The PDK used here is IHP SG13G2 with a modified .lib file: the timing, capacitance and power values were changed, while the .lef, .gds and wire RC files are unchanged. All results below are for the modified .lib, and differ from what the original PDK gives.

===== src/rtl/seq_step_controller.sv =====
// Step-sequencer controller: rotary/button editing of an 8-step note pattern plus a tempo step clock.
// Optional build macro SEQ_CURSOR_WRAP_EN makes the browse cursor wrap instead of saturating.
module seq_step_controller #(
  parameter int STEP_TICKS = 3_000_000,
  parameter int NOTE_W     = 3
) (
  input  logic              clk,
  input  logic              rst_n,
  input  logic [2:0]        rotary_position,
  input  logic              button_pressed,
  input  logic              run_en,
  output logic [2:0]        cursor,
  output logic              edit_mode,
  output logic [2:0]        play_step,
  output logic [NOTE_W-1:0] play_note,
  output logic [NOTE_W-1:0] cursor_note,
  output logic              step_strobe
);

  localparam int              TW       = $clog2(STEP_TICKS);
  localparam logic [TW-1:0]   TERM     = TW'(STEP_TICKS - 1);
  localparam logic [NOTE_W-1:0] NOTE_MAX = '1;

  typedef enum logic {
    ST_BROWSE = 1'b0,
    ST_EDIT   = 1'b1
  } state_t;

  state_t            r_state;
  state_t            w_state_nxt;

  logic [2:0]        r_prev_pos;
  logic              r_btn_q;
  logic [2:0]        r_cursor;
  logic [NOTE_W-1:0] r_pattern [8];
  logic [2:0]        r_play_step;
  logic [TW-1:0]     r_timer;
  logic              r_strobe;

  logic [2:0]        w_delta;
  logic              w_inc;
  logic              w_dec;
  logic              w_btn_evt;
  logic              w_cur_inc;
  logic              w_cur_dec;
  logic              w_note_inc;
  logic              w_note_dec;
  logic [2:0]        w_cursor_nxt;
  logic [NOTE_W-1:0] w_note_cur;
  logic [NOTE_W-1:0] w_note_nxt;
  logic              w_term;

  // Mod-8 difference: 7->0 yields 1 (clockwise), 0->7 yields 7 (counter-clockwise).
  assign w_delta   = rotary_position - r_prev_pos;
  assign w_inc     = (w_delta == 3'd1);
  assign w_dec     = (w_delta == 3'd7);
  assign w_btn_evt = button_pressed & ~r_btn_q;

  // Rotary events act on the pre-transition state; the button toggles the state on the same edge.
  always_comb begin
    w_state_nxt = r_state;
    w_cur_inc   = 1'b0;
    w_cur_dec   = 1'b0;
    w_note_inc  = 1'b0;
    w_note_dec  = 1'b0;
    case (r_state)
      ST_BROWSE: begin
        w_cur_inc = w_inc;
        w_cur_dec = w_dec;
        if (w_btn_evt) w_state_nxt = ST_EDIT;
      end
      ST_EDIT: begin
        w_note_inc = w_inc;
        w_note_dec = w_dec;
        if (w_btn_evt) w_state_nxt = ST_BROWSE;
      end
      default: w_state_nxt = ST_BROWSE;
    endcase
  end

  always_comb begin
    w_cursor_nxt = r_cursor;
`ifdef SEQ_CURSOR_WRAP_EN
    if (w_cur_inc)      w_cursor_nxt = r_cursor + 3'd1;
    else if (w_cur_dec) w_cursor_nxt = r_cursor - 3'd1;
`else
    if (w_cur_inc && (r_cursor != 3'd7))      w_cursor_nxt = r_cursor + 3'd1;
    else if (w_cur_dec && (r_cursor != 3'd0)) w_cursor_nxt = r_cursor - 3'd1;
`endif
  end

  assign w_note_cur = r_pattern[r_cursor];

  always_comb begin
    w_note_nxt = w_note_cur;
    if (w_note_inc && (w_note_cur != NOTE_MAX))             w_note_nxt = w_note_cur + 1'b1;
    else if (w_note_dec && (w_note_cur != '0)) w_note_nxt = w_note_cur - 1'b1;
  end

  assign w_term = run_en && (r_timer == TERM);

  always_ff @(posedge clk) begin
    if (!rst_n) begin
      r_state    <= ST_BROWSE;
      r_prev_pos <= rotary_position;
      r_btn_q    <= button_pressed;
      r_cursor   <= 3'd0;
      for (int i = 0; i < 8; i++) r_pattern[i] <= '0;
    end else begin
      r_state    <= w_state_nxt;
      r_prev_pos <= rotary_position;
      r_btn_q    <= button_pressed;
      r_cursor   <= w_cursor_nxt;
      if (w_note_inc || w_note_dec) r_pattern[r_cursor] <= w_note_nxt;
    end
  end

  // Step clock: holds while run_en is low, so a low period stretches the step by that many cycles.
  always_ff @(posedge clk) begin
    if (!rst_n) begin
      r_timer     <= '0;
      r_play_step <= 3'd0;
      r_strobe    <= 1'b0;
    end else begin
      r_strobe <= 1'b0;
      if (w_term) begin
        r_timer     <= '0;
        r_play_step <= r_play_step + 3'd1;
        r_strobe    <= 1'b1;
      end else if (run_en) begin
        r_timer <= r_timer + 1'b1;
      end
    end
  end

  assign cursor      = r_cursor;
  assign edit_mode   = (r_state == ST_EDIT);
  assign play_step   = r_play_step;
  assign step_strobe = r_strobe;
  assign play_note   = r_pattern[r_play_step];
  assign cursor_note = r_pattern[r_cursor];

endmodule


===== config.mk =====
export PLATFORM = ihp-sg13g2
export DESIGN_NAME = seq_step_controller
export DESIGN_NICKNAME = d
export VERILOG_FILES = /design/src/rtl/seq_step_controller.sv
export SDC_FILE = /design/constraint.sdc
export NUM_CORES = 1
export LEC_CHECK = 0
export ABC_AREA = 1
export ABC_CLOCK_PERIOD_IN_PS = 1000
export BUFFER_PORTS_ARGS = -buffer_cell sg13g2_buf_2
export CORE_AREA = 18 18 143 146
export CTS_CLUSTER_DIAMETER = 50
export DETAILED_ROUTE_END_ITERATION = 10
export DIE_AREA = 0 0 161 164
export LIB_FILES = /design/modified/sg13g2_stdcell_typ_1p20V_25C.lib
export PLACE_DENSITY = 0.69
export REMOVE_ABC_BUFFERS = 1
export SYNTH_ARGS = -nofsm -noshare
export SYNTH_HDL_FRONTEND = slang
export SYNTH_SLANG_ARGS = --single-unit

===== constraint.sdc =====
create_clock -name clk -period 1 [get_ports clk]
set_clock_uncertainty 0.1 [all_clocks]
set_input_delay 0.25 -clock clk [delete_from_list [all_inputs] [get_ports clk]]
set_output_delay 0.25 -clock clk [all_outputs]
set_load 0.02 [all_outputs]

===== ihp-sg13g2_excerpts/config.mk =====
# From ihp-sg13g2/config.mk (excerpt)
# The design's config.mk overrides what is set with ?=.
export DONT_USE_CELLS += \
sg13g2_lgcp_1 \
sg13g2_sighold \
sg13g2_slgcp_1 \
sg13g2_dfrbp_2
export MIN_ROUTING_LAYER    ?= Metal2
export MAX_ROUTING_LAYER    ?= Metal5

===== ihp-sg13g2_excerpts/tech.lef =====
# From ihp-sg13g2/lef/sg13g2_tech.lef (excerpt)
LAYER Metal2
  TYPE ROUTING ;
  DIRECTION VERTICAL ;
  PITCH 0.48 ;
  WIDTH 0.20 ;
END Metal2
LAYER Metal3
  TYPE ROUTING ;
  DIRECTION HORIZONTAL ;
  PITCH 0.42 ;
  WIDTH 0.20 ;
END Metal3
LAYER Metal4
  TYPE ROUTING ;
  DIRECTION VERTICAL ;
  PITCH 0.48 ;
  WIDTH 0.20 ;
END Metal4
LAYER Metal5
  TYPE ROUTING ;
  DIRECTION HORIZONTAL ;
  PITCH 0.42 ;
  WIDTH 0.20 ;
END Metal5
# From ihp-sg13g2/lef/sg13g2_stdcell.lef (excerpt)
SITE CoreSite
  CLASS CORE ;
  SIZE 0.48 BY 3.78 ;
END CoreSite

===== ihp-sg13g2_excerpts/setRC.tcl =====
# From ihp-sg13g2/setRC.tcl (excerpt)
# Resistance in kohm and capacitance in pF, per um of wire. Final timing uses extracted values instead.
set_layer_rc -layer Metal2 -resistance 2.53519E-03 -capacitance 1.69121E-04
set_layer_rc -layer Metal3 -resistance 1.54329E-03 -capacitance 1.82832E-04
set_layer_rc -layer Metal4 -resistance 6.31424E-04 -capacitance 1.66454E-04
set_layer_rc -layer Metal5 -resistance 6.84051E-04 -capacitance 8.57431E-05
set_wire_rc -signal -resistance 2.07259E-03 -capacitance 1.73072E-04
set_wire_rc -clock -resistance 2.48603E-03 -capacitance 1.44812E-04

===== ihp-sg13g2_excerpts/modified/cells.lib =====
/* Modified .lib (not the original IHP SG13G2 values) */
/* Excerpt of the modified library that the flow read. Cells: for some kinds of gate, the type with
   the most instances after synthesis of the first run. It also covers part of the worst setup path
   after synthesis of the first run. Some of that path's arcs have their delay table, with only the
   index points near the path's slews and loads. Where several tables fit an arc's edges, the
   slowest sets its delay; tables that set no delay on this path are left out. Further tables are
   examples, with their first few index points only. Other cells, attributes and tables are omitted.
   */
/* /design/modified/sg13g2_stdcell_typ_1p20V_25C.lib (modified) */
library (sg13g2_stdcell_typ_1p20V_25C) {
  delay_model : table_lookup;
  capacitive_load_unit (1,pf);
  leakage_power_unit : "1pW";
  time_unit : "1ns";
  voltage_unit : "1V";
  input_threshold_pct_fall : 50;
  input_threshold_pct_rise : 50;
  nom_voltage : 1.2;
  output_threshold_pct_fall : 50;
  output_threshold_pct_rise : 50;
  slew_lower_threshold_pct_fall : 20;
  slew_lower_threshold_pct_rise : 20;
  slew_upper_threshold_pct_fall : 80;
  slew_upper_threshold_pct_rise : 80;
  power_lut_template (POWER_7x7ds1) {
    variable_1 : input_transition_time;
    variable_2 : total_output_net_capacitance;
  }
  lu_table_template (TIMING_DELAY_7x7ds1) {
    variable_1 : input_net_transition;
    variable_2 : total_output_net_capacitance;
  }
  power_lut_template (passive_POWER_7x1ds1) {
    variable_1 : input_transition_time;
  }
  cell (sg13g2_a21oi_1) {
    area : 9.072;
    cell_leakage_power : 65.2519;
    pin (Y) {
      direction : "output";
      function : "!((A1*A2)+B1)";
      timing () {
        related_pin : "B1";
        timing_sense : negative_unate;
        timing_type : combinational;
        when : "(A1 * !A2)";
        cell_fall (TIMING_DELAY_7x7ds1) {
          index_1 ("0.0186, 0.0966");
          index_2 ("0.001, 0.0234");
          values ( \
            "0.0126888, 0.0423813", \
            "0.0251076, 0.0686981" \
          );
        }
      }
    }
    pin (A1) {
      direction : "input";
      capacitance : 0.00304406;
      rise_capacitance : 0.00301578;
      fall_capacitance : 0.00307234;
    }
    pin (A2) {
      direction : "input";
      capacitance : 0.00307998;
      rise_capacitance : 0.00312678;
      fall_capacitance : 0.00303319;
    }
    pin (B1) {
      direction : "input";
      capacitance : 0.00290707;
      rise_capacitance : 0.00297829;
      fall_capacitance : 0.00283587;
    }
  }
  cell (sg13g2_and3_1) {
    area : 12.7008;
    cell_leakage_power : 95.3303;
    pin (X) {
      direction : "output";
      function : "(A*B*C)";
      timing () {
        related_pin : "A";
        timing_sense : positive_unate;
        timing_type : combinational;
        cell_rise (TIMING_DELAY_7x7ds1) {
          index_1 ("0.0186, 0.0966");
          index_2 ("0.001, 0.0234, 0.039");
          values ( \
            "0.0701223, 0.129096, 0.163387", \
            "0.094926, 0.154298, 0.188814" \
          );
        }
      }
    }
    pin (A) {
      direction : "input";
      capacitance : 0.00251036;
      rise_capacitance : 0.00250331;
      fall_capacitance : 0.0025174;
    }
    pin (B) {
      direction : "input";
      capacitance : 0.00248927;
      rise_capacitance : 0.00253096;
      fall_capacitance : 0.00244757;
    }
    pin (C) {
      direction : "input";
      capacitance : 0.00249726;
      rise_capacitance : 0.00255084;
      fall_capacitance : 0.00244367;
    }
  }
  cell (sg13g2_buf_1) {
    area : 7.2576;
    cell_leakage_power : 63.9839;
    pin (X) {
      direction : "output";
      function : "A";
    }
    pin (A) {
      direction : "input";
      capacitance : 0.00221812;
      rise_capacitance : 0.00224688;
      fall_capacitance : 0.00218937;
    }
  }
  cell (sg13g2_buf_4) {
    area : 14.5152;
    pin (X) {
      direction : "output";
      function : "A";
      timing () {
        related_pin : "A";
        timing_sense : positive_unate;
        timing_type : combinational;
        cell_fall (TIMING_DELAY_7x7ds1) {
          index_1 ("0.0186, 0.0966");
          index_2 ("0.001, 0.0936");
          values ( \
            "0.0487068, 0.0987839", \
            "0.0778792, 0.128743" \
          );
        }
      }
    }
    pin (A) {
      direction : "input";
      capacitance : 0.00362811;
      rise_capacitance : 0.00378202;
      fall_capacitance : 0.00347421;
    }
  }
  cell (sg13g2_dfrbpq_1) {
    area : 48.9888;
    cell_leakage_power : 433.939;
    pin (Q) {
      direction : "output";
      function : "IQ";
      timing () {
        related_pin : "CLK";
        timing_sense : non_unate;
        timing_type : rising_edge;
        cell_rise (TIMING_DELAY_7x7ds1) {
          index_1 ("0.0186, 0.0966, 0.174");
          index_2 ("0.001, 0.0234");
          values ( \
            "0.156312, 0.221556", \
            "0.193883, 0.259702", \
            "0.219552, 0.28525" \
          );
        }
      }
    }
    pin (CLK) {
      direction : "input";
      capacitance : 0.00279738;
      rise_capacitance : 0.00299904;
      fall_capacitance : 0.0025621;
      internal_power () {
        rise_power (passive_POWER_7x1ds1) {
          index_1 ("0.0186, 0.0966, 0.174");
          values ( \
            "0.0107154, 0.0103407, 0.0103663" \
          );
        }
      }
    }
    pin (D) {
      direction : "input";
      capacitance : 0.00143382;
      rise_capacitance : 0.00142363;
      fall_capacitance : 0.00144402;
    }
    pin (RESET_B) {
      direction : "input";
      capacitance : 0.00513753;
      rise_capacitance : 0.00514756;
      fall_capacitance : 0.00512916;
    }
    ff (IQ,IQN) {
      clear : "RESET_B'";
      clocked_on : "CLK";
      next_state : "D";
    }
  }
  cell (sg13g2_inv_1) {
    area : 5.4432;
    cell_leakage_power : 68.0435;
    pin (Y) {
      direction : "output";
      function : "!(A)";
      timing () {
        related_pin : "A";
        timing_sense : negative_unate;
        timing_type : combinational;
        cell_rise (TIMING_DELAY_7x7ds1) {
          index_1 ("0.0186, 0.0966");
          index_2 ("0.001, 0.0234");
          values ( \
            "0.0199478, 0.08235", \
            "0.0386384, 0.123558" \
          );
        }
      }
      internal_power () {
        related_pin : "A";
        rise_power (POWER_7x7ds1) {
          index_1 ("0.0186, 0.0966");
          index_2 ("0.001, 0.0234, 0.039");
          values ( \
            "0.000850287, 0.00109342, 0.00109007", \
            "0.000850035, 0.000958076, 0.00100101" \
          );
        }
      }
    }
    pin (A) {
      direction : "input";
      capacitance : 0.00240866;
      rise_capacitance : 0.00245213;
      fall_capacitance : 0.0023652;
    }
  }
  cell (sg13g2_nand2_1) {
    area : 7.2576;
    cell_leakage_power : 47.1224;
    pin (Y) {
      direction : "output";
      function : "!(A*B)";
      timing () {
        related_pin : "A";
        timing_sense : negative_unate;
        timing_type : combinational;
        cell_fall (TIMING_DELAY_7x7ds1) {
          index_1 ("0.0186, 0.0966, 0.174");
          index_2 ("0.001, 0.0234");
          values ( \
            "0.0259284, 0.106762", \
            "0.0455208, 0.142415", \
            "0.0565645, 0.17303" \
          );
        }
      }
    }
    pin (A) {
      direction : "input";
      capacitance : 0.00236646;
      rise_capacitance : 0.00240066;
      fall_capacitance : 0.00233226;
    }
    pin (B) {
      direction : "input";
      capacitance : 0.00244206;
      rise_capacitance : 0.00253874;
      fall_capacitance : 0.00234536;
    }
  }
  cell (sg13g2_nor2_1) {
    area : 7.2576;
    cell_leakage_power : 47.2664;
    pin (Y) {
      direction : "output";
      function : "!(A+B)";
      internal_power () {
        related_pin : "B";
        rise_power (POWER_7x7ds1) {
          index_1 ("0.0186, 0.0966, 0.174");
          index_2 ("0.001, 0.0234, 0.039");
          values ( \
            "0.00135263, 0.00160562, 0.00160714", \
            "0.00130212, 0.00145224, 0.00147375", \
            "0.00139542, 0.00143885, 0.00145038" \
          );
        }
      }
    }
    pin (A) {
      direction : "input";
      capacitance : 0.00218929;
      rise_capacitance : 0.00216877;
      fall_capacitance : 0.00220981;
    }
    pin (B) {
      direction : "input";
      capacitance : 0.00210172;
      rise_capacitance : 0.00215479;
      fall_capacitance : 0.00204864;
    }
  }
  cell (sg13g2_nor2_2) {
    area : 10.8864;
    pin (Y) {
      direction : "output";
      function : "!(A+B)";
      timing () {
        related_pin : "B";
        timing_sense : negative_unate;
        timing_type : combinational;
        cell_rise (TIMING_DELAY_7x7ds1) {
          index_1 ("0.0186, 0.0966, 0.174");
          index_2 ("0.001, 0.0234, 0.039");
          values ( \
            "0.0177047, 0.0566108, 0.0826357", \
            "0.0294034, 0.0759479, 0.102557", \
            "0.0354232, 0.0921194, 0.121082" \
          );
        }
        cell_fall (TIMING_DELAY_7x7ds1) {
          index_1 ("0.0186, 0.0966");
          index_2 ("0.001, 0.0234, 0.039");
          values ( \
            "0.0112615, 0.0271379, 0.0370813", \
            "0.022021, 0.0496184, 0.0623808" \
          );
        }
      }
    }
    pin (A) {
      direction : "input";
      capacitance : 0.00417839;
      rise_capacitance : 0.00414547;
      fall_capacitance : 0.00421131;
    }
    pin (B) {
      direction : "input";
      capacitance : 0.00403511;
      rise_capacitance : 0.00414081;
      fall_capacitance : 0.00392941;
    }
  }
  cell (sg13g2_nor2b_1) {
    area : 9.072;
    pin (Y) {
      direction : "output";
      function : "!(A+!B_N)";
      timing () {
        related_pin : "A";
        timing_sense : negative_unate;
        timing_type : combinational;
        cell_fall (TIMING_DELAY_7x7ds1) {
          index_1 ("0.0186, 0.0966");
          index_2 ("0.001, 0.0234, 0.039");
          values ( \
            "0.012463, 0.0420161, 0.0616803", \
            "0.0245551, 0.0682792, 0.0896513" \
          );
        }
      }
    }
    pin (A) {
      direction : "input";
      capacitance : 0.00210491;
      rise_capacitance : 0.00215811;
      fall_capacitance : 0.0020517;
    }
    pin (B_N) {
      direction : "input";
      capacitance : 0.00163147;
      rise_capacitance : 0.00165321;
      fall_capacitance : 0.00160973;
    }
  }
  cell (sg13g2_or3_1) {
    area : 12.7008;
    cell_leakage_power : 85.3461;
    pin (X) {
      direction : "output";
      function : "(A+B+C)";
      timing () {
        related_pin : "A";
        timing_sense : positive_unate;
        timing_type : combinational;
        cell_rise (TIMING_DELAY_7x7ds1) {
          index_1 ("0.0186, 0.0966");
          index_2 ("0.001, 0.0234");
          values ( \
            "0.0477717, 0.0978258", \
            "0.0780271, 0.128373" \
          );
        }
      }
    }
    pin (A) {
      direction : "input";
      capacitance : 0.00197161;
      rise_capacitance : 0.00197966;
      fall_capacitance : 0.00196358;
    }
    pin (B) {
      direction : "input";
      capacitance : 0.001921;
      rise_capacitance : 0.00194893;
      fall_capacitance : 0.00189307;
    }
    pin (C) {
      direction : "input";
      capacitance : 0.00182634;
      rise_capacitance : 0.00189954;
      fall_capacitance : 0.00175315;
    }
  }
  cell (sg13g2_tiehi) {
    area : 7.2576;
    cell_leakage_power : 47.6142;
    pin (L_HI) {
      direction : "output";
      function : "1";
    }
  }
  cell (sg13g2_xnor2_1) {
    area : 14.5152;
    cell_leakage_power : 144.128;
    pin (Y) {
      direction : "output";
      function : "!(A^B)";
      timing () {
        related_pin : "A";
        timing_sense : non_unate;
        timing_type : combinational;
        cell_rise (TIMING_DELAY_7x7ds1) {
          index_1 ("0.0186, 0.0966, 0.174");
          index_2 ("0.001, 0.0234");
          values ( \
            "0.0359014, 0.123034", \
            "0.0540789, 0.144265", \
            "0.0653712, 0.162602" \
          );
        }
      }
    }
    pin (A) {
      direction : "input";
      capacitance : 0.00579044;
      rise_capacitance : 0.00582463;
      fall_capacitance : 0.00575626;
    }
    pin (B) {
      direction : "input";
      capacitance : 0.00524096;
      rise_capacitance : 0.0052629;
      fall_capacitance : 0.00521902;
    }
  }
}

The following results are with the modified .lib, not the original.
; Use of the excerpt's cells after synthesis of the first run
[synth_cell_usage]
columns = lib_cell, n, total_area_um2
row1 = nor2_1, 153, 1110.4
row2 = inv_1, 89, 484.4
row3 = dfrbpq_1, 64, 3135.3
row4 = a21oi_1, 28, 254.0
row5 = nand2_1, 22, 159.7
row6 = nor2b_1, 20, 181.4
row7 = buf_1, 11, 79.8
row8 = nor2_2, 8, 87.1
row9 = xnor2_1, 2, 29.0
row10 = and3_1, 2, 25.4
row11 = buf_4, 1, 14.5
row12 = or3_1, 1, 12.7
row13 = tiehi, 1, 7.3
row14 = types not in the excerpt (14), 125, 1257.3
row15 = all cells, 527, 6838.4

; Slew, load and delay along the worst setup path after synthesis of the first run
; OpenSTA, ideal clock, no wires.
[synth_launch]
path_kind = in2reg
input_arrival_ns = 0.2500
[synth_path_arcs]
columns = lib_cell, arc, edges, input_slew_ns, fanout, output_load_pF, cell_delay_ns, out_arrival_ns
row1 = inv_2, A -> Y, fall -> rise, 0.0000, 2, 0.0043, 0.0179, 0.2679
row2 = nor2b_1, A -> Y, rise -> fall, 0.0126, 1, 0.0020, 0.0129, 0.2808
row3 = nor2_1, B -> Y, fall -> rise, 0.0124, 1, 0.0041, 0.0297, 0.3104
row4 = nor2_2, B -> Y, rise -> fall, 0.0296, 4, 0.0083, 0.0185, 0.3290
row5 = nor2_1, A -> Y, fall -> rise, 0.0157, 2, 0.0046, 0.0352, 0.3642
row6 = nand2_1, A -> Y, rise -> fall, 0.0316, 3, 0.0085, 0.0570, 0.4212
row7 = nor3_2, B -> Y, fall -> rise, 0.0527, 5, 0.0106, 0.0676, 0.4888
row8 = nor2_1, A -> Y, rise -> fall, 0.0595, 1, 0.0035, 0.0261, 0.5149
row9 = buf_4, A -> X, fall -> fall, 0.0170, 9, 0.0217, 0.0593, 0.5742
row10 = nor2_1, B -> Y, fall -> rise, 0.0245, 1, 0.0024, 0.0261, 0.6003
row11 = inv_1, A -> Y, rise -> fall, 0.0246, 2, 0.0079, 0.0370, 0.6373
row12 = nor2_2, B -> Y, fall -> rise, 0.0305, 6, 0.0114, 0.0381, 0.6754
row13 = nor2b_1, B_N -> Y, rise -> rise, 0.0378, 1, 0.0030, 0.0523, 0.7276
row14 = a21oi_1, B1 -> Y, rise -> fall, 0.0286, 1, 0.0024, 0.0162, 0.7438
row15 = inv_1, A -> Y, fall -> rise, 0.0222, 1, 0.0014, 0.0220, 0.7659
[synth_path_end]
arrival_ns = 0.7659
required_ns = 0.7861
path_slack_ns = 0.0203

The following results are with the modified .lib, not the original.
==> summary.txt, run 1 <==
Placement
  – Post-DP HPWL: around 9900 um
  – DP Worst Slack: -0.143 ns
  – PortBufs: 20
  – DP Cell Count: around 650
  – RePlAce Congestion: 0.466

Die
  – Die Area: 26400 um^2
  – Initial core utilization: 0.441
  – # IOs: 21
  – Die Ht: 164 um
  – Tap Count: 0
  – Core area: 15500 um^2
  – DIE WIDTH: about 160 um
  – FP Rows: 33

CTS
  – Clk sink count: 64
  – Worst-path clk slew: 0.02 ns
  – Clock Latency Late Sink: 0.25 ns
  – H-tree depth: 4
  – CTS tree: built
  – Clk buf depth: 2
  – Root Driver: buf_4
  – Inserted Clock Buffers: 17

Critical path
  – Worst EP arrival: between 0.8 and 0.9 ns
  – Reg2Reg Setup Slack: -0.08 ns
  – Crit path kind: flop to output pin
  – Startpoint types: flop
  – Reg-to-reg endpoint: r_pattern[3][0]
  – Critical Path RT: 0.65 ns
  – CP Max Fanout: 6
  – Worst reg-to-reg path cell count: 15
  – Critical Path Sink Type: output pin

Synthesis
  – Syn Std Cell Area: 6840 um^2
  – Commonest cells post-synth: nor2_1 (153), inv_1 (89), nor3_1 (78)
  – Mapped Cells: 527
  – Synth area leader: dfrbpq_1
  – Top cell type's share of synthesized area: 0.458
  – Synth Warn #: 1
  – Yosys cell types: 27
  – Yosys reg bits: 64
  – Ys flop type: dfrbpq_1
  – Register area share after synthesis: 0.458
  – Top post-synthesis cells by area: dfrbpq_1 (46%), nor2_1 (16%), nor3_1 (10%)
  – Count leader, synth: nor2_1
  – Synth Area per Inst: approximately 13 um^2

Detailed routing
  – Routed Wire Length: 13400 um
  – DRT iter0 DRCs: 220
  – Antenna-violating nets left: 0
  – First-pass iteration count of the detailed router: 4
  – # DRC: 0
  – Via count: between 3k and 4k
  – Via-to-Cell Ratio: 5.30
  – Wire per inst: 19.7 um

Layout
  – Sequential Area: 3140 um^2
  – Layout area overhead: 31.8%
  – # fillers: 874
  – Antenna Cells: 0
  – Fin nets: 689
  – Final Non-Filler Cells: 680
  – Fin util: 0.581
  – Area of the multi-input gates: ~3500 um^2
  – Layout cell share with drive strength beyond 1: 0.293

Power and ir drop
  – PnR Total Power: 5.80 mW
  – Power Density: 644 nW/um^2
  – IR drop worst, VDD: 0.0134 V
  – Leak pwr: 353 nW

Min path
  – Hold Crit Class: primary input to flop
  – Hold path start: rst_n
  – Worst hold stages: 2

STA
  – Max-slew violations: 0
  – Final min period: approximately 1.2 ns
  – Fin crit share: 1.18
  – Hold slack final: 0.0299 ns
  – RSZ-0062 raised after global routing: true
  – Max frequency: ~850 MHz
  – Final setup fails: 30
  – Max-fanout violation count: 1
  – Final setup margin: -0.180 ns
  – Slew @ Worst Pin: 0.149 ns
  – Headroom to the max-slew limit: 0.941
  – Final Hold Vio Count: 0

Status
  – Status: complete, but fails checks
  – Failing checks: max-fanout violations, negative setup slack

Global routing
  – GRT Resource Usage Total: 0.0711
  – Initial antenna violation count: 0
  – Largest net degree at the start of global routing: 17
  – Number of global-route vias before repair: 3589
  – Total grt overflow: 0
  – Global-route wire length before repair: 21500 um

Flow run
  – Max-Cap Viols: 0
routing by layer:
metal	global-route usage	up-vias	routed length, um
Metal1	-	1953	-
Metal2	0.198	1576	7780
Metal3	0.0999	76	5180
Metal4	0.000176	0	401
Metal5	0	-	0
state kept, by name, summed over array words and instances, names as in the netlist, named ones only:
signal / count
r_pattern: 24
r_timer: 22
cursor: 3
play_step: 3
r_prev_pos: 3
edit_mode: 1
r_btn_q: 1
step_strobe: 1
metrics by stage:
step	instance area, um^2	setup TNS [ns]
finish	9010	-2.22
global route	9010	-5.15
CTS	8720	-1.98
detailed placement	7770	-6.33
global placement	7770	-4.72
floorplan	7170	-0.191
cell type report:
| cell class | instances | share of cell area |
|---|---|---|
| inverter | 94 | 0.0618 |
| tie | 64 | 0.0515 |
| timing repair buffer | 89 | 0.107 |
| clock buffer | 17 | 0.0435 |
| sequential | 64 | 0.349 |
| multi-input combinational | 352 | 0.387 |
worst max path at each step:
stage / startpoint / end / slack (ns) / cells past startpoint
6_report: flop / cursor_note[0] / -0.18 / 8
5_1_grt: flop / cursor_note[0] / -0.24 / 8
4_1_cts: flop / cursor_note[0] / -0.18 / 8
3_5_place_dp: rotary_position[1] / r_pattern[6][1] / -0.14 / 16
3_3_place_gp: rotary_position[1] / r_pattern[4][1] / -0.10 / 17
2_1_floorplan: rst_n / r_timer[15] / -0.02 / 4
worst max-delay path, cell delays in order (launching register included):
cell and delay [ns]:
dfrbpq_2 0.23, inv_4 0.05, buf_8 0.06, nor2_2 0.03, nor3_2 0.02, nor3_2 0.06, a21oi_2 0.02, buf_2 0.06
buf_8 0.06
where the power goes:
part           internal [mW]  switching [mW]  total, mW
Combinational          0.247           0.419      0.666
Sequential              3.42          0.0238       3.44
Clock                  0.980           0.712       1.69
Total                   4.65            1.15       5.80
what timing repair did:
item,in CTS,in global routing
pin swaps,20,16
endpoints found under the hold margin,4,0
resized for setup,76,62
hold buffers,4,0
endpoints found under the setup margin,59,66
setup buffers,7,8
kinds of logic (layout without fill, tap and decap cells):
logic type	after synthesis	in the layout	share of synthesized area
AO/OA/AOI/OAI	33	33	0.0462
flip-flops	64	64	0.458
other	1	64	0.00106
XOR/XNOR	4	4	0.00849
buffers and inverters	110	200	0.0958
AND/OR/NAND/NOR	315	315	0.390
layout by cell type (no fill, tap or decap):
cell type      Yosys  routed
nor2_1           153     115
xor2_1             2       2
nor2b_2            1       7
dlygate4sd3_1      0       4
xnor2_1            2       2
nor2b_1           20      14
nand2_1           22      15
nor2_2             8      46
nor4_2             0       4
nand3_1            2       2
nor3_1            78      57
nor4_1            12       8
buf_2              4      34
nand4_1            2       2
and2_1             1       1
a21oi_2            0      12
tiehi              1      64
and3_1             2       2
nor3_2             9      30
a22oi_1            3       3
inv_1             89      77
dfrbpq_1          64      59
buf_4              1       5
inv_4              1       4
buf_8              0      28
nand2_2            4      11
buf_1             11      35
a221oi_1           2       2
inv_2              4      13
dfrbpq_2           0       5
a21oi_1           28      16
or3_1              1       1
Power figures use the tool's default switching activity.
==> inputs of run 2 (changes only) <==
--- a/config.mk
+++ b/config.mk
@@ -5,15 +5,14 @@
 export SDC_FILE = /design/constraint.sdc
 export NUM_CORES = 1
 export LEC_CHECK = 0
-export ABC_AREA = 1
 export ABC_CLOCK_PERIOD_IN_PS = 1000
 export BUFFER_PORTS_ARGS = -buffer_cell sg13g2_buf_2
-export CORE_AREA = 18 18 143 146
+export CORE_AREA = 22 22 131 134
 export CTS_CLUSTER_DIAMETER = 50
 export DETAILED_ROUTE_END_ITERATION = 10
-export DIE_AREA = 0 0 161 164
+export DIE_AREA = 0 0 153 156
 export LIB_FILES = /design/modified/sg13g2_stdcell_typ_1p20V_25C.lib
-export PLACE_DENSITY = 0.69
+export PLACE_DENSITY = 0.81
 export REMOVE_ABC_BUFFERS = 1
 export SYNTH_ARGS = -nofsm -noshare
 export SYNTH_HDL_FRONTEND = slang
The following results are with the modified .lib, not the original.
==> run 2 against run 1 <==
  * The run still ends with max-fanout violations, negative setup slack unresolved
  * First-iteration DRC count fell by 43%
  * Setup slack got worse by 0.012 ns
  * Die area fell by 9.6%
  * Synthesized cell count down 40%
  * Hold slack gained 0.012 ns
==> summary.txt, run 2 <==
Status
  – Status: complete, but fails checks
  – Failing checks: max-fanout violations, negative setup slack

Detailed routing
  – Wire per inst: 22.4 um
  – DRT Metal2 WL: between 6000 and 7000 um
  – DR WL Metal4: 426 um
  – Metal3 wire len: 4370 um
  – DRT iter0 DRCs: 126
  – # DRC: 0
  – Via-to-Cell Ratio: 5.48
  – Antenna-violating nets left: 0
  – First-pass iteration count of the detailed router: 4
  – Routed Wire Length: between 10000 and 15000 um
  – Highest metal layer with signal wires: Metal4
  – Via count: approximately 2.8k

Layout
  – Final instance area: 8420 um^2
  – Commonest non-fill, non-tap cell in the layout: buf_1
  – Layout area overhead: 35.4%
  – Most frequent cells in the layout: buf_1 (72), tiehi (64), dfrbpq_1 (57)
  – Sequential Area: ~3100 um^2
  – Antenna Cells: 0
  – Layout cell share with drive strength beyond 1: 0.243
  – Biggest register: r_pattern
  – Fin nets: 524
  – Area of the multi-input gates: 3000 um^2
  – Largest registers: r_pattern (24), r_timer (22)
  – Max reg flops: 24
  – # fillers: 511

Synthesis
  – Register area share after synthesis: 0.504
  – Top cell type's share of synthesized area: 0.504
  – Yosys cell types: 34
  – Synth Area per Inst: between 15 and 20 um^2
  – Ys flop type: dfrbpq_1
  – Xor/xnor share of the synthesized area: 0.0630
  – Count leader, synth: dfrbpq_1
  – Main combinational cell family by area after synthesis: simple AND/OR/NAND/NOR gates
  – Yosys reg bits: 64
  – Syn Std Cell Area: a little over 6000 um^2
  – Synth Warn #: 1
  – Top post-synthesis cells by area: dfrbpq_1 (50%), mux2_1 (8.2%), mux4_1 (7.4%)
  – Simple-gate share of the synthesized area: 0.195
  – Commonest cells post-synth: dfrbpq_1 (64), nor2_1 (40), and2_1 (29)
  – Synth area leader: dfrbpq_1
  – Mapped Cells: roughly 320
  – Mux contribution to synthesized area: 0.155
  – Compound-cell area share of the yosys netlist: 0.0426

CTS
  – Clock Latency Late Sink: 0.25 ns
  – CTS tree: built
  – H-tree depth: 4
  – Clk buf depth: 2
  – Inserted Clock Buffers: 17
  – Clk sink count: 64
  – Root Driver: buf_4
  – Worst-path clk slew: around 0.02 ns

Critical path
  – Worst EP arrival: between 0.8 and 0.9 ns
  – Critical Path RT: between 0.6 and 0.7 ns
  – CP Max Fanout: 3
  – Crit path kind: flop to output pin
  – Startpoint types: flop
  – Critical Path Sink Type: output pin
  – Reg2Reg Setup Slack: -0.19 ns

STA
  – Slew @ Worst Pin: about 0.15 ns
  – Headroom to the max-slew limit: 0.941
  – Final setup margin: -0.192 ns
  – RSZ-0062 raised after global routing: true
  – Max-slew violations: 0
  – Final Hold Vio Count: 0
  – Fin crit share: 1.19
  – Final setup fails: 64
  – Final min period: 1.19 ns
  – Max frequency: roughly 840 MHz
  – Max-fanout violation count: 1

Die
  – FP Rows: 29
  – Core area: ~12000 um^2
  – Initial core utilization: 0.523
  – # IOs: 21
  – Tap Count: 0
  – DIE WIDTH: 153 um
  – Die Area: 23900 um^2
  – Die Ht: 156 um

Power and ir drop
  – Leak pwr: around 220 nW
  – Power Density: 628 nW/um^2
  – IR drop worst, VDD: 0.0106 V
  – PnR Total Power: 5.29 mW

Min path
  – Hold Crit Class: primary input to flop

Global routing
  – Number of global-route vias before repair: 2853
  – Total grt overflow: 0
  – GRT Resource Usage Total: 0.0683
  – Initial antenna violation count: 0
  – Global-route wire length before repair: 18300 um
  – Largest net degree at the start of global routing: 17

Placement
  – DP Worst Slack: -0.277 ns
  – Placed cell areas: between 7000 and 8000 um^2
  – PortBufs: 20
  – Post-DP HPWL: 8340 um
  – RePlAce Congestion: 0.489

Flow run
  – Max-Cap Viols: 0
## run 2: cell count changes after synthesis, sizes merged, moves of 12 or more
cell	previous run	this run
nor2	161	41
inv	94	10
nor3	87	7
and2	1	29
mux2	0	28
nor2b	21	2
a21oi	28	10
xor2	2	16
mux4	0	12
## run 2: kinds of logic (layout without fill, tap and decap cells)
group	Yosys count	in the layout
and+or+nand+nor	135	135
AOI/OAI and AO/OA	26	26
DFF	64	64
xor gates and xnor gates	27	27
other	1	64
muxes	40	40
buffers and inverters	25	159
## run 2: cell type report
type,instances,share of cell area
Timing Repair Buffer,132,0.162
Clock buffer,17,0.0465
Sequential cell,64,0.374
Tie cell,64,0.0552
Inverter,10,0.00668
Multi-Input combinational cell,228,0.356
## run 2: through the flow
step	utilization	setup TNS [ns]	instances	hold WS (ns)
after floorplan	-	-8.78	366	0.151
after global placement	0.618	-10.98	465	0.158
after detailed placement	0.618	-12.50	465	0.160
after CTS	0.694	-5.58	506	0.0351
after global routing	0.708	-11.38	515	0.0213
final	0.708	-7.31	515	0.0418
## run 2: worst max-delay path: stages (launching register included)
cell,delay [ns]
dfrbpq_2,0.21
mux4_1,0.14
nor2b_1,0.05
a21oi_2,0.06
inv_2,0.03
buf_2,0.06
buf_8,0.06
## run 2: where the power goes
part           switching (mW)  internal (mW)
Clock                   0.699          0.979
Combinational           0.131         0.0827
Sequential            0.00714           3.39
## run 2: worst paths after layout
path                                         start               to  cells past startpoint
worst max-delay path                          flop   cursor_note[2]                      6
worst min-delay path            rotary_position[1]    r_prev_pos[1]                      2
worst max register to register       r_prev_pos[0]  r_pattern[6][1]                      9
worst min register to register             r_btn_q        edit_mode                      3
## run 2: what timing repair did
item                                    4_1_cts  5_1_grt
setup buffers                                23       10
pin swaps                                    40       13
hold endpoints to repair                      3        0
endpoints found under the setup margin       67       67
gates resized for setup                      62       20
hold buffers                                  3        0
## run 2: layer usage
metal	up-vias	GRT usage
Metal1	1502	-
Metal2	1241	0.196
Metal3	81	0.0911
Metal4	0	0.000983
Metal5	-	0
==> inputs of run 3 (changes only) <==
--- a/config.mk
+++ b/config.mk
@@ -12,7 +12,7 @@
 export DETAILED_ROUTE_END_ITERATION = 10
 export DIE_AREA = 0 0 153 156
 export LIB_FILES = /design/modified/sg13g2_stdcell_typ_1p20V_25C.lib
-export PLACE_DENSITY = 0.81
+export PLACE_DENSITY = 0.76
 export REMOVE_ABC_BUFFERS = 1
 export SYNTH_ARGS = -nofsm -noshare
 export SYNTH_HDL_FRONTEND = slang
The following results are with the modified .lib, not the original.
==> run 3 against run 2 <==
  * The run still ends with max-fanout violations, negative setup slack unresolved
  * Fmax down 6.0%
  * Non-clock buffer count up 2
  * Sequential cell count is the same
  * Wire length up 2.7%
  * Final area up 0.86%
  * Critical path type is now flop to flop
==> summary.txt, run 3 (same netlist as run 2, synthesis figures left out) <==
Status
  – Status: complete, but fails checks
  – Failing checks: max-fanout violations, negative setup slack

Power and ir drop
  – Sw Ratio: 0.157
  – Combinational share of power: 0.040
  – Leak pwr: 214 nW
  – PnR Total Power: 5.27 mW
  – Pint: approximately 4.4 mW
  – Clock Power Share: 0.316
  – Share of power burned in registers: 0.644
  – Power Density: 621 nW/um^2
  – Psw: 0.826 mW
  – IR drop worst, VDD: between 0.006 and 0.007 V

Layout
  – Fin util: 0.714
  – Antenna Cells: 0
  – Most frequent cells in the layout: buf_1 (78), tiehi (64), dfrbpq_1 (56)
  – Final instance area: around 8500 um^2
  – Commonest non-fill, non-tap cell in the layout: buf_1
  – Layout cell share with drive strength beyond 1: 0.242
  – Max reg flops: 24
  – Biggest register: r_pattern
  – Largest registers: r_pattern (24), r_timer (22)
  – Layout area overhead: 36.6%
  – # fillers: 510
  – Fin nets: 526
  – Final Non-Filler Cells: between 500 and 600

Die
  – Initial core utilization: 0.523
  – Die Area: 23900 um^2
  – DIE WIDTH: 153 um
  – Tap Count: 0
  – Core area: between 10000 and 15000 um^2
  – FP Rows: 29
  – # IOs: 21
  – Die Ht: 156 um

Global routing
  – Global-route wire length before repair: 18200 um
  – Total grt overflow: 0
  – Initial antenna violation count: 0
  – Largest net degree at the start of global routing: 17
  – Number of global-route vias before repair: 2932
  – GRT Resource Usage Total: 0.0682

STA
  – Slew @ Worst Pin: 0.186 ns
  – Hold slack final: 0.0490 ns
  – Max frequency: 789 MHz
  – Max-slew violations: 0
  – Final setup margin: -0.267 ns
  – Final min period: between 1 and 1.5 ns
  – Headroom to the max-slew limit: 0.926
  – RSZ-0062 raised after global routing: true
  – Final Hold Vio Count: 0
  – Final setup fails: 63
  – Fin crit share: 1.27
  – Max-fanout violation count: 1
  – Setup TNS: -8.63 ns

CTS
  – Root Driver: buf_4
  – Worst-path clk slew: 0.02 ns
  – Inserted Clock Buffers: 17
  – Clk sink count: 64
  – Clock Latency Late Sink: 0.25 ns
  – CTS tree: built
  – H-tree depth: 4
  – Clk buf depth: 2

Placement
  – RePlAce Congestion: 0.493
  – DP Cell Count: 464
  – DP Worst Slack: -0.292 ns
  – Post-DP HPWL: 8080 um
  – Placed cell areas: 7350 um^2
  – PortBufs: 20

Critical path
  – Critical Path RT: just over 1 ns
  – CP Max Fanout: 5
  – Crit path kind: flop to flop
  – Critical Path Sink Type: flop
  – Startpoint types: flop
  – Worst EP arrival: 1.30 ns

Detailed routing
  – Routed Wire Length: roughly 12000 um
  – First-pass iteration count of the detailed router: 4
  – Via-to-Cell Ratio: 5.66
  – DRT iter0 DRCs: approximately 220
  – Via count: 2927
  – Wire per inst: 23.0 um
  – # DRC: 0
  – Antenna-violating nets left: 0

Min path
  – Hold Crit Class: primary input to flop

Flow run
  – Max-Cap Viols: 0
-- run 3: final timing paths --
check | startpoint | endpoint | slack (ns) | cells after the start
max | r_prev_pos[0] | r_pattern[5][0] | -0.27 | 10
min | rotary_position[1] | r_prev_pos[1] | 0.05 | 2
max reg2reg | r_prev_pos[0] | r_pattern[5][0] | -0.27 | 10
min reg2reg | r_btn_q | edit_mode | 0.17 | 3
-- run 3: routing by layer --
layer	share of wire	up-vias	global-route usage	wire length, um
Metal5	0.00034	-	0	4
Metal2	0.57	1301	0.188	6820
Metal3	0.36	119	0.0927	4320
Metal4	0.062	2	0.00570	734
Metal1	-	1505	-	-
-- run 3: power by group through the flow --
| stage | logic [mW] | clock network, mW | registers (mW) |
|---|---|---|---|
| global route | 0.234 | 1.80 | 3.39 |
| finish | 0.209 | 1.67 | 3.40 |
| detailed placement | 0.152 | 0 | 3.42 |
| CTS | 0.178 | 1.71 | 3.39 |
| floorplan | 0.0797 | 0 | 3.42 |
| global placement | 0.146 | 0 | 3.42 |
-- run 3: worst max-delay path, stage by stage, from the launching register on --
cell and delay, ns:
dfrbpq_2 0.18, nand2b_1 0.10, o21ai_1 0.14, buf_1 0.08, a221oi_1 0.08, buf_1 0.08, a21oi_2 0.04, nand3_1 0.10
buf_2 0.09, or2_1 0.10, mux2_1 0.08
-- run 3: cell type report --
cell class,count,area [um^2],area share
sequential,64,3150,0.371
multi-input combinational,228,3010,0.355
timing repair buffer,134,1410,0.166
tie,64,464,0.0547
clock buffer,17,392,0.0461
inverter,10,59.9,0.00705
-- run 3: timing repair --
item                                   4_1_cts  5_1_grt
setup endpoints to repair                   65       66
pin swaps                                   33       20
hold buffers                                 3        0
gates resized for setup                     56       34
cloned                                       0        0
endpoints found under the hold margin        3        0
setup buffers                               23       13
